`src/rtl/priority_encoder_8to3_if.sv`:
```
`default_nettype none
// ============================================================================
// Module      : priority_encoder_8to3_if
// Description : Bus bundle for the 8-to-3 priority encoder. The consumer side
//               (master) drives group enable, requests and acknowledge. The
//               encoder (slave) returns the presented code, its valid flag and
//               the pending-request state.
// Revision    : 1.0 - initial release
// ============================================================================
interface priority_encoder_8to3_if;
  logic [2:0] g;      // group enable, active pattern 3'b100
  logic [7:0] req;    // request lines, bit 7 highest priority
  logic       ack;    // consumer acknowledge of the presented code
  logic [2:0] x;      // presented code
  logic       valid;  // x carries a pending request
  logic [7:0] pend;   // pending-request register
  logic       any;    // at least one request pending

  modport master (
    output g,
    output req,
    output ack,
    input  x,
    input  valid,
    input  pend,
    input  any
  );

  modport slave (
    input  g,
    input  req,
    input  ack,
    output x,
    output valid,
    output pend,
    output any
  );
endinterface
`default_nettype wire

```
`src/rtl/priority_encoder_8to3.sv`:
```
`default_nettype none
// ============================================================================
// Module      : priority_encoder_8to3
// Description : Registered 8-to-3 priority encoder with a pending-request
//               register. Requests are latched while the group enable is
//               active, then presented one at a time (highest index first)
//               and retired by the consumer's acknowledge. A presented code
//               is never preempted; acknowledged codes are replaced by the
//               next pending one without a bubble cycle.
// Revision    : 1.0 - initial release
// ============================================================================
module priority_encoder_8to3 (
  input  wire logic               clk,
  input  wire logic               rst,
  priority_encoder_8to3_if.slave  bus
);

  // Encoder chip-enable pattern: G1 high, G2A low, G2B low.
  localparam logic [2:0] C_G_ENABLE = 3'b100;

  typedef enum logic [0:0] {
    ST_IDLE = 1'b0,
    ST_BUSY = 1'b1
  } state_t;

  // Index of the most significant set bit; returns 0 for an all-zero vector,
  // callers only use the result when the vector is known to be non-zero.
  function automatic logic [2:0] f_msb_index(input logic [7:0] v);
    logic [2:0] idx;
    idx = 3'd0;
    for (int i = 0; i < 8; i++) begin
      if (v[i]) begin
        idx = 3'(i);
      end
    end
    return idx;
  endfunction

  state_t     r_state;
  state_t     w_state_next;
  logic [2:0] r_x;
  logic [2:0] w_x_next;
  logic [7:0] r_pend;
  logic [7:0] w_pend_next;

  logic       w_en;
  logic [7:0] w_sample;
  logic [7:0] w_onehot_x;
  logic [7:0] w_clr;
  logic [7:0] w_remaining;
  logic       w_valid;
  logic       w_take;

  // Outputs come straight from registers; "any" is a reduction of pend only.
  assign w_valid   = (r_state == ST_BUSY);
  assign bus.x     = r_x;
  assign bus.valid = w_valid;
  assign bus.pend  = r_pend;
  assign bus.any   = |r_pend;

  // Request sampling and retirement masks. Requests seen while disabled are
  // dropped, not held for later. An acknowledge only counts while a code is
  // being presented.
  assign w_en        = (bus.g == C_G_ENABLE);
  assign w_sample    = w_en ? bus.req : 8'h00;
  assign w_onehot_x  = 8'h01 << r_x;
  assign w_take      = w_valid && bus.ack;
  assign w_clr       = w_take ? w_onehot_x : 8'h00;
  // Set is ORed in after the clear so a same-cycle re-request survives.
  assign w_pend_next = (r_pend & ~w_clr) | w_sample;
  // What is left to serve once the presented code is retired; selection is
  // based on the registered pend only, so this cycle's req is not eligible.
  assign w_remaining = r_pend & ~w_onehot_x;

  // State, code and pending register update; reset clears everything at once.
  always_ff @(posedge clk or posedge rst) begin
    if (rst) begin
      r_state <= ST_IDLE;
      r_x     <= 3'd0;
      r_pend  <= 8'h00;
    end else begin
      r_state <= w_state_next;
      r_x     <= w_x_next;
      r_pend  <= w_pend_next;
    end
  end

  // Next-state and next-code selection.
  always_comb begin
    w_state_next = r_state;
    w_x_next     = r_x;
    case (r_state)
      ST_IDLE: begin
        if (r_pend != 8'h00) begin
          w_x_next     = f_msb_index(r_pend);
          w_state_next = ST_BUSY;
        end
      end
      ST_BUSY: begin
        // Hold the presented code until acknowledged, regardless of any
        // higher-priority arrivals.
        if (bus.ack) begin
          if (w_remaining != 8'h00) begin
            w_x_next = f_msb_index(w_remaining);
          end else begin
            w_state_next = ST_IDLE;
          end
        end
      end
      default: begin
        w_state_next = ST_IDLE;
      end
    endcase
  end

endmodule
`default_nettype wire

```
`src/flat_wrapper.sv`:
```
// flat-port wrapper written by rule: the top's interface ports become plain ports
module priority_encoder_8to3_flat 
  (clk, rst, bus_g, bus_req, bus_ack, bus_x, bus_valid, bus_pend, bus_any);
  priority_encoder_8to3_if bus_i ();
  input  wire logic clk;
  input  wire logic rst;
  input wire logic [$bits(bus_i.g)-1:0] bus_g;
  input wire logic [$bits(bus_i.req)-1:0] bus_req;
  input wire logic [$bits(bus_i.ack)-1:0] bus_ack;
  output wire logic [$bits(bus_i.x)-1:0] bus_x;
  output wire logic [$bits(bus_i.valid)-1:0] bus_valid;
  output wire logic [$bits(bus_i.pend)-1:0] bus_pend;
  output wire logic [$bits(bus_i.any)-1:0] bus_any;
  assign bus_i.g = bus_g;
  assign bus_i.req = bus_req;
  assign bus_i.ack = bus_ack;
  assign bus_x = bus_i.x;
  assign bus_valid = bus_i.valid;
  assign bus_pend = bus_i.pend;
  assign bus_any = bus_i.any;
  priority_encoder_8to3 u_core (.clk(clk), .rst(rst), .bus(bus_i));
endmodule
```
`config.mk`:
```
export PLATFORM = ihp-sg13g2
export DESIGN_NAME = priority_encoder_8to3_flat
export DESIGN_NICKNAME = d
export VERILOG_FILES = /design/src/rtl/priority_encoder_8to3_if.sv /design/src/rtl/priority_encoder_8to3.sv /design/src/flat_wrapper.sv
export SDC_FILE = /design/constraint.sdc
export NUM_CORES = 1
export LEC_CHECK = 0
export BUFFER_PORTS_ARGS = -buffer_cell sg13g2_buf_4
export CORE_AREA = 18 18 81 84
export CTS_CLUSTER_SIZE = 4
export DETAILED_ROUTE_END_ITERATION = 16
export DIE_AREA = 0 0 99 102
export PLACE_DENSITY_LB_ADDON = 0.15
export SLEW_MARGIN = 15
export SYNTH_ARGS = -nofsm -noshare
export SYNTH_HDL_FRONTEND = slang
export SYNTH_SLANG_ARGS = --single-unit
```
`constraint.sdc`:
```
create_clock -name clk -period 2 [get_ports clk]
set_input_delay 0.2 -clock clk [delete_from_list [all_inputs] [get_ports clk]]
set_output_delay 0.2 -clock clk [all_outputs]
set_load 0.01 [all_outputs]
```
### Word level (Yosys, flattened, before mapping)

Cells that the tools add are included.
W data, S select, Z words.

| cells by class | value |
|---|---|
| shift operators | 1 |
| bitwise operators | 6 |
| muxes and demuxes | 24 |
| eq/ne operators | 4 |
| reductions and logical operators | 5 |

Operators with widths:

| kind | count |
|---|---|
| $mux W3 | 11 |
| $and A8 B8 Y8 | 2 |
| $mux W8 | 2 |
| $not A8 Y8 | 2 |
| $reduce_bool A8 Y1 | 2 |
| $mux W2 | 4 |
| $or A8 B8 Y8 | 1 |
| $reduce_or A8 Y1 | 1 |
| $shl A1 B3 Y8 const A | 1 |
| $pmux W3 S2 | 1 |
| $mux W1 | 5 |
| $ne A2 B2 Y1 const B | 2 |
| $eq A3 B3 Y1 const B | 1 |
| $reduce_and A3 Y1 | 1 |
| $ne A2 B1 Y1 const B | 1 |
| $pmux W1 S2 | 1 |
| $logic_and A1 B1 Y1 | 1 |
| $not A1 Y1 | 1 |

| word-level totals | value |
|---|---|
| logic and storage cells | 43 |
| output and inout port bits | 13 |
| register bits after elaboration | 12 |

### Longest topological paths before layout

Gate-level depths: netlist (run 1).

| depth | value |
|---|---|
| depth in word-level cells | 13 |
| gate-level depth with buffers | 7 |
| depth with buffers taken out | 6 |

### Worst setup path before layout (run 1)

Ideal clock, no wire load.

| path | value |
|---|---|
| kind | register -> register |
| start | register u_core.r_x[0] (netlist: u_core.bus.x[0]) |
| end | register u_core.r_x[1] (netlist: u_core.bus.x[1]) |
| required time | 1.882 ns |
| setup time | 0.118 ns |
| setup slack | 0.854 ns |
| arrival time | 1.028 ns |
| buffers on the path | 1 |
| stages on the path, launching flop included | 8 |
| cell sequence | dfrbpq_1 > buf_16 > mux2_1 > o21ai_1 > o21ai_1 > o21ai_1 > o21ai_1 > mux2_1 |

| on the way | value |
|---|---|
| word-level cells in the longest chain between the ends | 12 |
| elaborated cells on any way between the ends | 15 |
| those cells by class | eq/ne: 1; shift: 1; mux: 9; bitwise: 2; reduce/logical: 2 |

RTL lines:

| what | line | source |
|---|---|---|
| start, declared | priority_encoder_8to3.sv:41 | `logic [2:0] r_x;` |
| start signal, assigned | priority_encoder_8to3.sv:83 | `r_x <= w_x_next;` |
| $shl A1 B3 Y8 (*) | priority_encoder_8to3.sv:66 | `assign w_onehot_x = 8'h01 << r_x;` |
| $not A8 Y8 (*) | priority_encoder_8to3.sv:73 | `assign w_remaining = r_pend & ~w_onehot_x;` |
| $and A8 B8 Y8 (*) | priority_encoder_8to3.sv:73 |  |
| $mux W2 (2 in a row) | priority_encoder_8to3.sv:32 | `if (v[i]) begin` |
| $mux W3 (4 in a row) | priority_encoder_8to3.sv:32 |  |
| $mux W3 | priority_encoder_8to3.sv:103 | `if (w_remaining != 8'h00) begin` |
| $mux W3 | priority_encoder_8to3.sv:102 | `if (bus.ack) begin` |
| $pmux W3 S2 | priority_encoder_8to3.sv:92 | `case (r_state)` |

Mark *: on every way between the ends. The rest lies on a longest branch, timed or not. The select of a mux whose other input is x is not followed.
A chain may end at the register's enable or synchronous reset.

### Final worst setup path (run 1)

Ends and elaborated chain as after synthesis.

==> impl_metrics.toml, run 1 <==
[floorplanning]
die_w_um = 99
die_h_um = 102
tap-cell-count = 0
num_rows = 17
initial_core_util_pct = 37.2
core-area_sq_mm = 0.00401
ios = 27
die_area_sq_mm = 0.0101

[global_route]
grt_max_degree = 9
grtUsagemetal3_pct = 7.06
track_usage_pct = 4.56
use_metal4_pct = 0.0940
grt_pass1_vias = 835
grt.metal2_usage_pct = 11.5
grt_pass1_wl_um = 5070
busiest_layer = "Metal2"
grt_overflow = 0
antenna_found_initial = 0

[timing]
timing.final.hold_violations = 0
hold_slack_ns = 0.191
max_freq_ghz = 0.751
final_max_slew_viol_count = 0
clock_skew_ns = 0.00255
rsz0062_at_grt = "no"
setup-violations-final = 0
tns_ns = 0
period_needed_ns = 1.33
fanout_violations = 0
worst_slack_ns = 0.668
worst_slew_pin_slew_ns = 0.216
post-route-period-util_pct = 66.6
slew_headroom_pct = 91.4

[worst_setup_path]
max_stage_delay_ns = 0.29
crit_top_cell = "o21ai_1"
end_kind = "flop"
crit_path_start_kind = "flop"
rr_worst_depth = 7
crit_chain = "buf_1 > nand3_1 > a21oi_2 > o21ai_1 > o21ai_1 > o21ai_1 > mux2_1"
crit_slowest_cell = "dfrbpq_1"
cp.arrival_ns = 1.39
critPathKind = "reg2reg"
crit_required_ns = 2.06
crit_fanout = 7

[synthesis]
synth.distinct_cells = 22
yosys-top-cells-area = "dfrbpq_1, o21ai_1, mux2_1"
ys_seq_elements = 12
synthCells = 105
avgSynthCellArea_sq_um = 14.2
yosysWarnings = 1
syn_area_sq_mm = 0.00149
syn-num-nets = 119
ys_seq_area_share_pct = 39.4
synth-main-ff-cell = "dfrbpq_1"
yosys.area.top_type = "dfrbpq_1"
synth.top_cell.area_share_pct = 39.4

[clocking]
cts_tree = "done"
cts_made_buffers = 3
clockRootBuffer = "buf_2"
clockBufferDepth = 2
htree_levels = 1
path_clk_slew_ns = 0.07
worstSkewPairLatency_ns = 0.17
ctsResizeCount = 0
cts_setup_buffers = 0
ctsHoldBuffers = 0
cts_sinks = 12

[run]
max_cap_violations = 0

[power]
p_leak_nw = 144
ir_drop_v = 0.00444
p_per_area_mw_per_mm2 = 669
power.total_mw = 1.24

[route]
drtIter0Drc = 68
metal2_length_um = 1590
first_pass_iters = 4
drc_errors = 0
wl_metal4_um = 52
wl_metal3_um = 1350
wl_per_cell_um = 22.1
ant_nets = 0
viasPerCell = 5.80
drt-total-wl_um = 3000
vias = 789

[placement]
hpwl_um = 2460
routabilityCongestion = 0.501
port_buffers = 26
place_ws_ns = 0.713

[run_status]
status = "finished, final reports clean"

[layout]
antennaDiodeCount = 0
layout_common_cells = "o21ai_1, buf_4, inv_1, dfrbpq_1, nor2_1"
nets = 152
area_delta_synth_final_pct = 24.3
drive_above_1_share_pct = 23.5

[hold_path]
holdPathStages = 3
hold_path.class = "in2reg"
## cells in the mapped netlist, drive strengths merged, types with 2 or more instances
| library cell | instances |
|---|---|
| nor3 | 6 |
| dfrbpq | 12 |
| a21oi | 7 |
| nand3 | 4 |
| buf | 3 |
| nor2 | 8 |
| mux2 | 5 |
| nor2b | 5 |
| or2 | 3 |
| inv | 13 |
| o21ai | 26 |
| nand2b | 4 |
| a21o | 2 |
| nand2 | 4 |
## metal layers
layer | up-vias | share of wire (%)
Metal5 | - | 0
Metal3 | 9 | 45
Metal4 | 0 | 1.7
Metal1 | 429 | -
Metal2 | 351 | 53
## worst max-delay path, delay by kind of cell, from the launching register on
| family | cells | cell delay (ns) |
|---|---|---|
| multiplexers | 1 | 0.16 |
| buffers and inverters | 1 | 0.17 |
| flip-flops | 1 | 0.29 |
| AND/OR/NAND/NOR | 1 | 0.15 |
| AO/OA/AOI/OAI | 4 | 0.46 |
## sequential cells by signal, summed over array words and instances (netlist names)
signal            cells
u_core.bus.pend       8
u_core.bus.x          3
u_core.bus.valid      1
## cell families after synthesis
kind of cell / synth area share [%]
compound gates: 23.8
simple gates: 20.7
buf+inv: 9.98
flops: 39.4
mux: 6.08
## path summary, 6_finish.rpt
path / from / slack (ns) / endpoint
max: u_core.bus.x[0] / 0.67 / u_core.bus.x[1]
min: bus_req[3] / 0.19 / u_core.bus.pend[3]
max reg2reg: u_core.bus.x[0] / 0.67 / u_core.bus.x[1]
min reg2reg: u_core.bus.pend[0] / 0.35 / u_core.bus.pend[0]
max in group asynchronous: rst / 1.39 / u_core.bus.valid
min in group asynchronous: rst / 0.37 / u_core.bus.pend[7]
## area by class of cell
class	count	area, sq um
clock buffer	3	27.2
fill	260	2160
inverter	13	70.8
multi-input combinational	77	755
timing repair buffer	31	414
sequential	12	588
## per-stage QoR
step           cells  instance area (sq um)  util, %
2_1_floorplan    105                   1490        -
3_3_place_gp     133                   1830     45.6
3_5_place_dp     133                   1830     45.6
4_1_cts          136                   1850     46.2
5_1_grt          136                   1850     46.2
6_report         136                   1850     46.2
## power breakdown
| part | total, mW | internal (mW) | switching (mW) |
|---|---|---|---|
| Sequential | 0.578 | 0.469 | 0.110 |
| Clock | 0.0801 | 0.0301 | 0.0499 |
| Combinational | 0.582 | 0.307 | 0.275 |
No activity file was read; power rests on OpenSTA's default activity.
==> inputs of run 2 (changes only) <==
clock period = 1.2 ns   (was 2 ns; I/O delays follow)
==> run 2 against run 1 <==
  * Fmax grew 15%
  * Clock skew shrank 0.0023 ns
  * Total power grew 74%
  * Routed wire length grew 5.2%
  * Clock power grew 61%
  * Critical path depth is the same
  * Die area is the same
  * Utilization grew 2.3 points
  * Critical path type unchanged
  * Critical endpoint unchanged
  * Largest power group unchanged
==> impl_metrics.toml, run 2 (synthesis gave the netlist of run 1 again) <==
[placement]
port_buffers = 26
hpwl_um = 2600
place_area_sq_mm = 0.00189
routabilityCongestion = 0.505

[clocking]
cts_sinks = 12
path_clk_slew_ns = 0.07
clockRootBuffer = "buf_2"
htree_levels = 1
ctsHoldBuffers = 0
worstSkewPairLatency_ns = 0.16
cts_tree = "done"
clockBufferDepth = 2
cts_made_buffers = 3

[timing]
worst_slew_pin_slew_ns = 0.213
fanout_violations = 0
timing.final.hold_violations = 0
slew_headroom_pct = 91.5
post-route-period-util_pct = 96.7
max_freq_ghz = 0.861
setup-violations-final = 0
period_needed_ns = 1.16
rsz0062_at_grt = "yes"
final_max_slew_viol_count = 0
clock_skew_ns = 0.000263

[worst_setup_path]
critPathKind = "reg2reg"
crit_fanout = 8
timing.rr.start = "u_core.bus.x[0]"
regToRegSetupSlack_ns = 0.04
crit_top_cell = "o21ai_1"
crit_path_start_kind = "flop"
max_stage_delay_ns = 0.25
path_buf_inv = 1
crit_chain = "buf_1 > mux2_1 > nor2_1 > o21ai_1 > o21ai_1 > o21ai_1 > mux2_1"
crit_slowest_cell = "dfrbpq_2"
r2r_end = "u_core.bus.x[1]"
crit_required_ns = 1.26
rr_worst_depth = 7
crit_family = "compound AO/OA/AOI/OAI gates"
cp.arrival_ns = 1.22
end_kind = "flop"

[floorplanning]
ios = 27
initial_core_util_pct = 37.2
core-area_sq_mm = 0.00401
tap-cell-count = 0
die_h_um = 102
die_w_um = 99
num_rows = 17
die_area_sq_mm = 0.0101

[route]
viasPerCell = 5.62
metal2_length_um = 1710
wl_metal3_um = 1380
drt-total-wl_um = 3150
first_pass_iters = 4
wl_per_cell_um = 21.3
ant_nets = 0
wl_metal4_um = 59
vias = 832
drtIter0Drc = 64
drc_errors = 0

[hold_path]
hold_path_end = "u_core.bus.pend[5]"
hold_path.class = "in2reg"
holdPathStages = 3
holdCritStartpoint = "bus_req[5]"

[global_route]
track_usage_pct = 4.74
grt_overflow = 0
grt_pass1_wl_um = 5280
grt_pass1_vias = 849
antenna_found_initial = 0
grt_max_degree = 9

[layout]
layout_common_cells = "o21ai_1, buf_4, buf_1, inv_1, dfrbpq_1"
largest_register_ffs = 8
n_fill_cell = 251
area_delta_synth_final_pct = 30.5
antennaDiodeCount = 0
final_area_sq_mm = 0.00195
nets = 164
drive_above_1_share_pct = 23.6

[power]
ir_drop_v = 0.00744
p_per_area_mw_per_mm2 = 1110
p_leak_nw = 139
power.total_mw = 2.16

[run_status]
status = "finished, final reports clean"

[run]
max_cap_violations = 0
==> run 2: repair_timing <==
action	4_1_cts	5_1_grt
setup endpoints to repair	2	3
setup buffers	0	3
gates resized for setup	1	2
pin swaps	0	1
==> run 2: cell type report <==
| cell class | count | area (sq um) | share of cell area, % |
|---|---|---|---|
| Multi-Input combinational cell | 77 | 755 | 38.8 |
| Inverter | 13 | 70.8 | 3.63 |
| Sequential cell | 12 | 593 | 30.5 |
| Timing Repair Buffer | 43 | 501 | 25.7 |
| Clock buffer | 3 | 27.2 | 1.40 |
==> run 2: worst max path at each step <==
stage	to	startpoint	slack, ns	depth (start not counted)
6_report	u_core.bus.x[1]	u_core.bus.x[0]	0.04	7
5_1_grt	u_core.bus.x[1]	u_core.bus.x[0]	-0.03	6
4_1_cts	u_core.bus.x[1]	u_core.bus.x[1]	0.04	6
3_5_place_dp	u_core.bus.x[0]	u_core.bus.x[0]	0.03	6
3_3_place_gp	u_core.bus.x[0]	u_core.bus.x[0]	0.06	6
2_1_floorplan	u_core.bus.x[1]	u_core.bus.x[0]	0.05	7
==> run 2: metrics by stage <==
| stage | utilization (%) | setup TNS, ns | setup slack (ns) | cells | hold WS, ns |
|---|---|---|---|---|---|
| 6_report | 48.6 | 0 | 0.0390 | 148 | 0.117 |
| 5_1_grt | 48.6 | -0.0642 | -0.0348 | 148 | 0.110 |
| 4_1_cts | 47.9 | 0 | 0.0363 | 145 | 0.115 |
| 3_5_place_dp | 47.2 | 0 | 0.0332 | 142 | 0.296 |
| 3_3_place_gp | 47.2 | 0 | 0.0591 | 142 | 0.295 |
| 2_1_floorplan | - | 0 | 0.0538 | 105 | 0.231 |
==> run 2: where the power goes <==
group	internal [mW]	total (mW)	switching, mW
sequential	0.792	0.985	0.194
combinational	0.573	1.05	0.475
clock	0.0501	0.129	0.0792
total	1.41	2.16	0.747
==> run 2: metal layers <==
metal   vias to the layer above  track usage [%]  share of wire (%)
Metal1                      457                -                  -
Metal2                      361             11.5                 54
Metal3                       14             7.77                 44
Metal4                        0                0                1.9
Metal5                        -                0                  0
==> run 2: worst min-delay path: cells and delay by family <==
kind / cells / cell delay [ns]
buffers and inverters: 2 / 0.09
AO/OA/AOI/OAI: 1 / 0.05
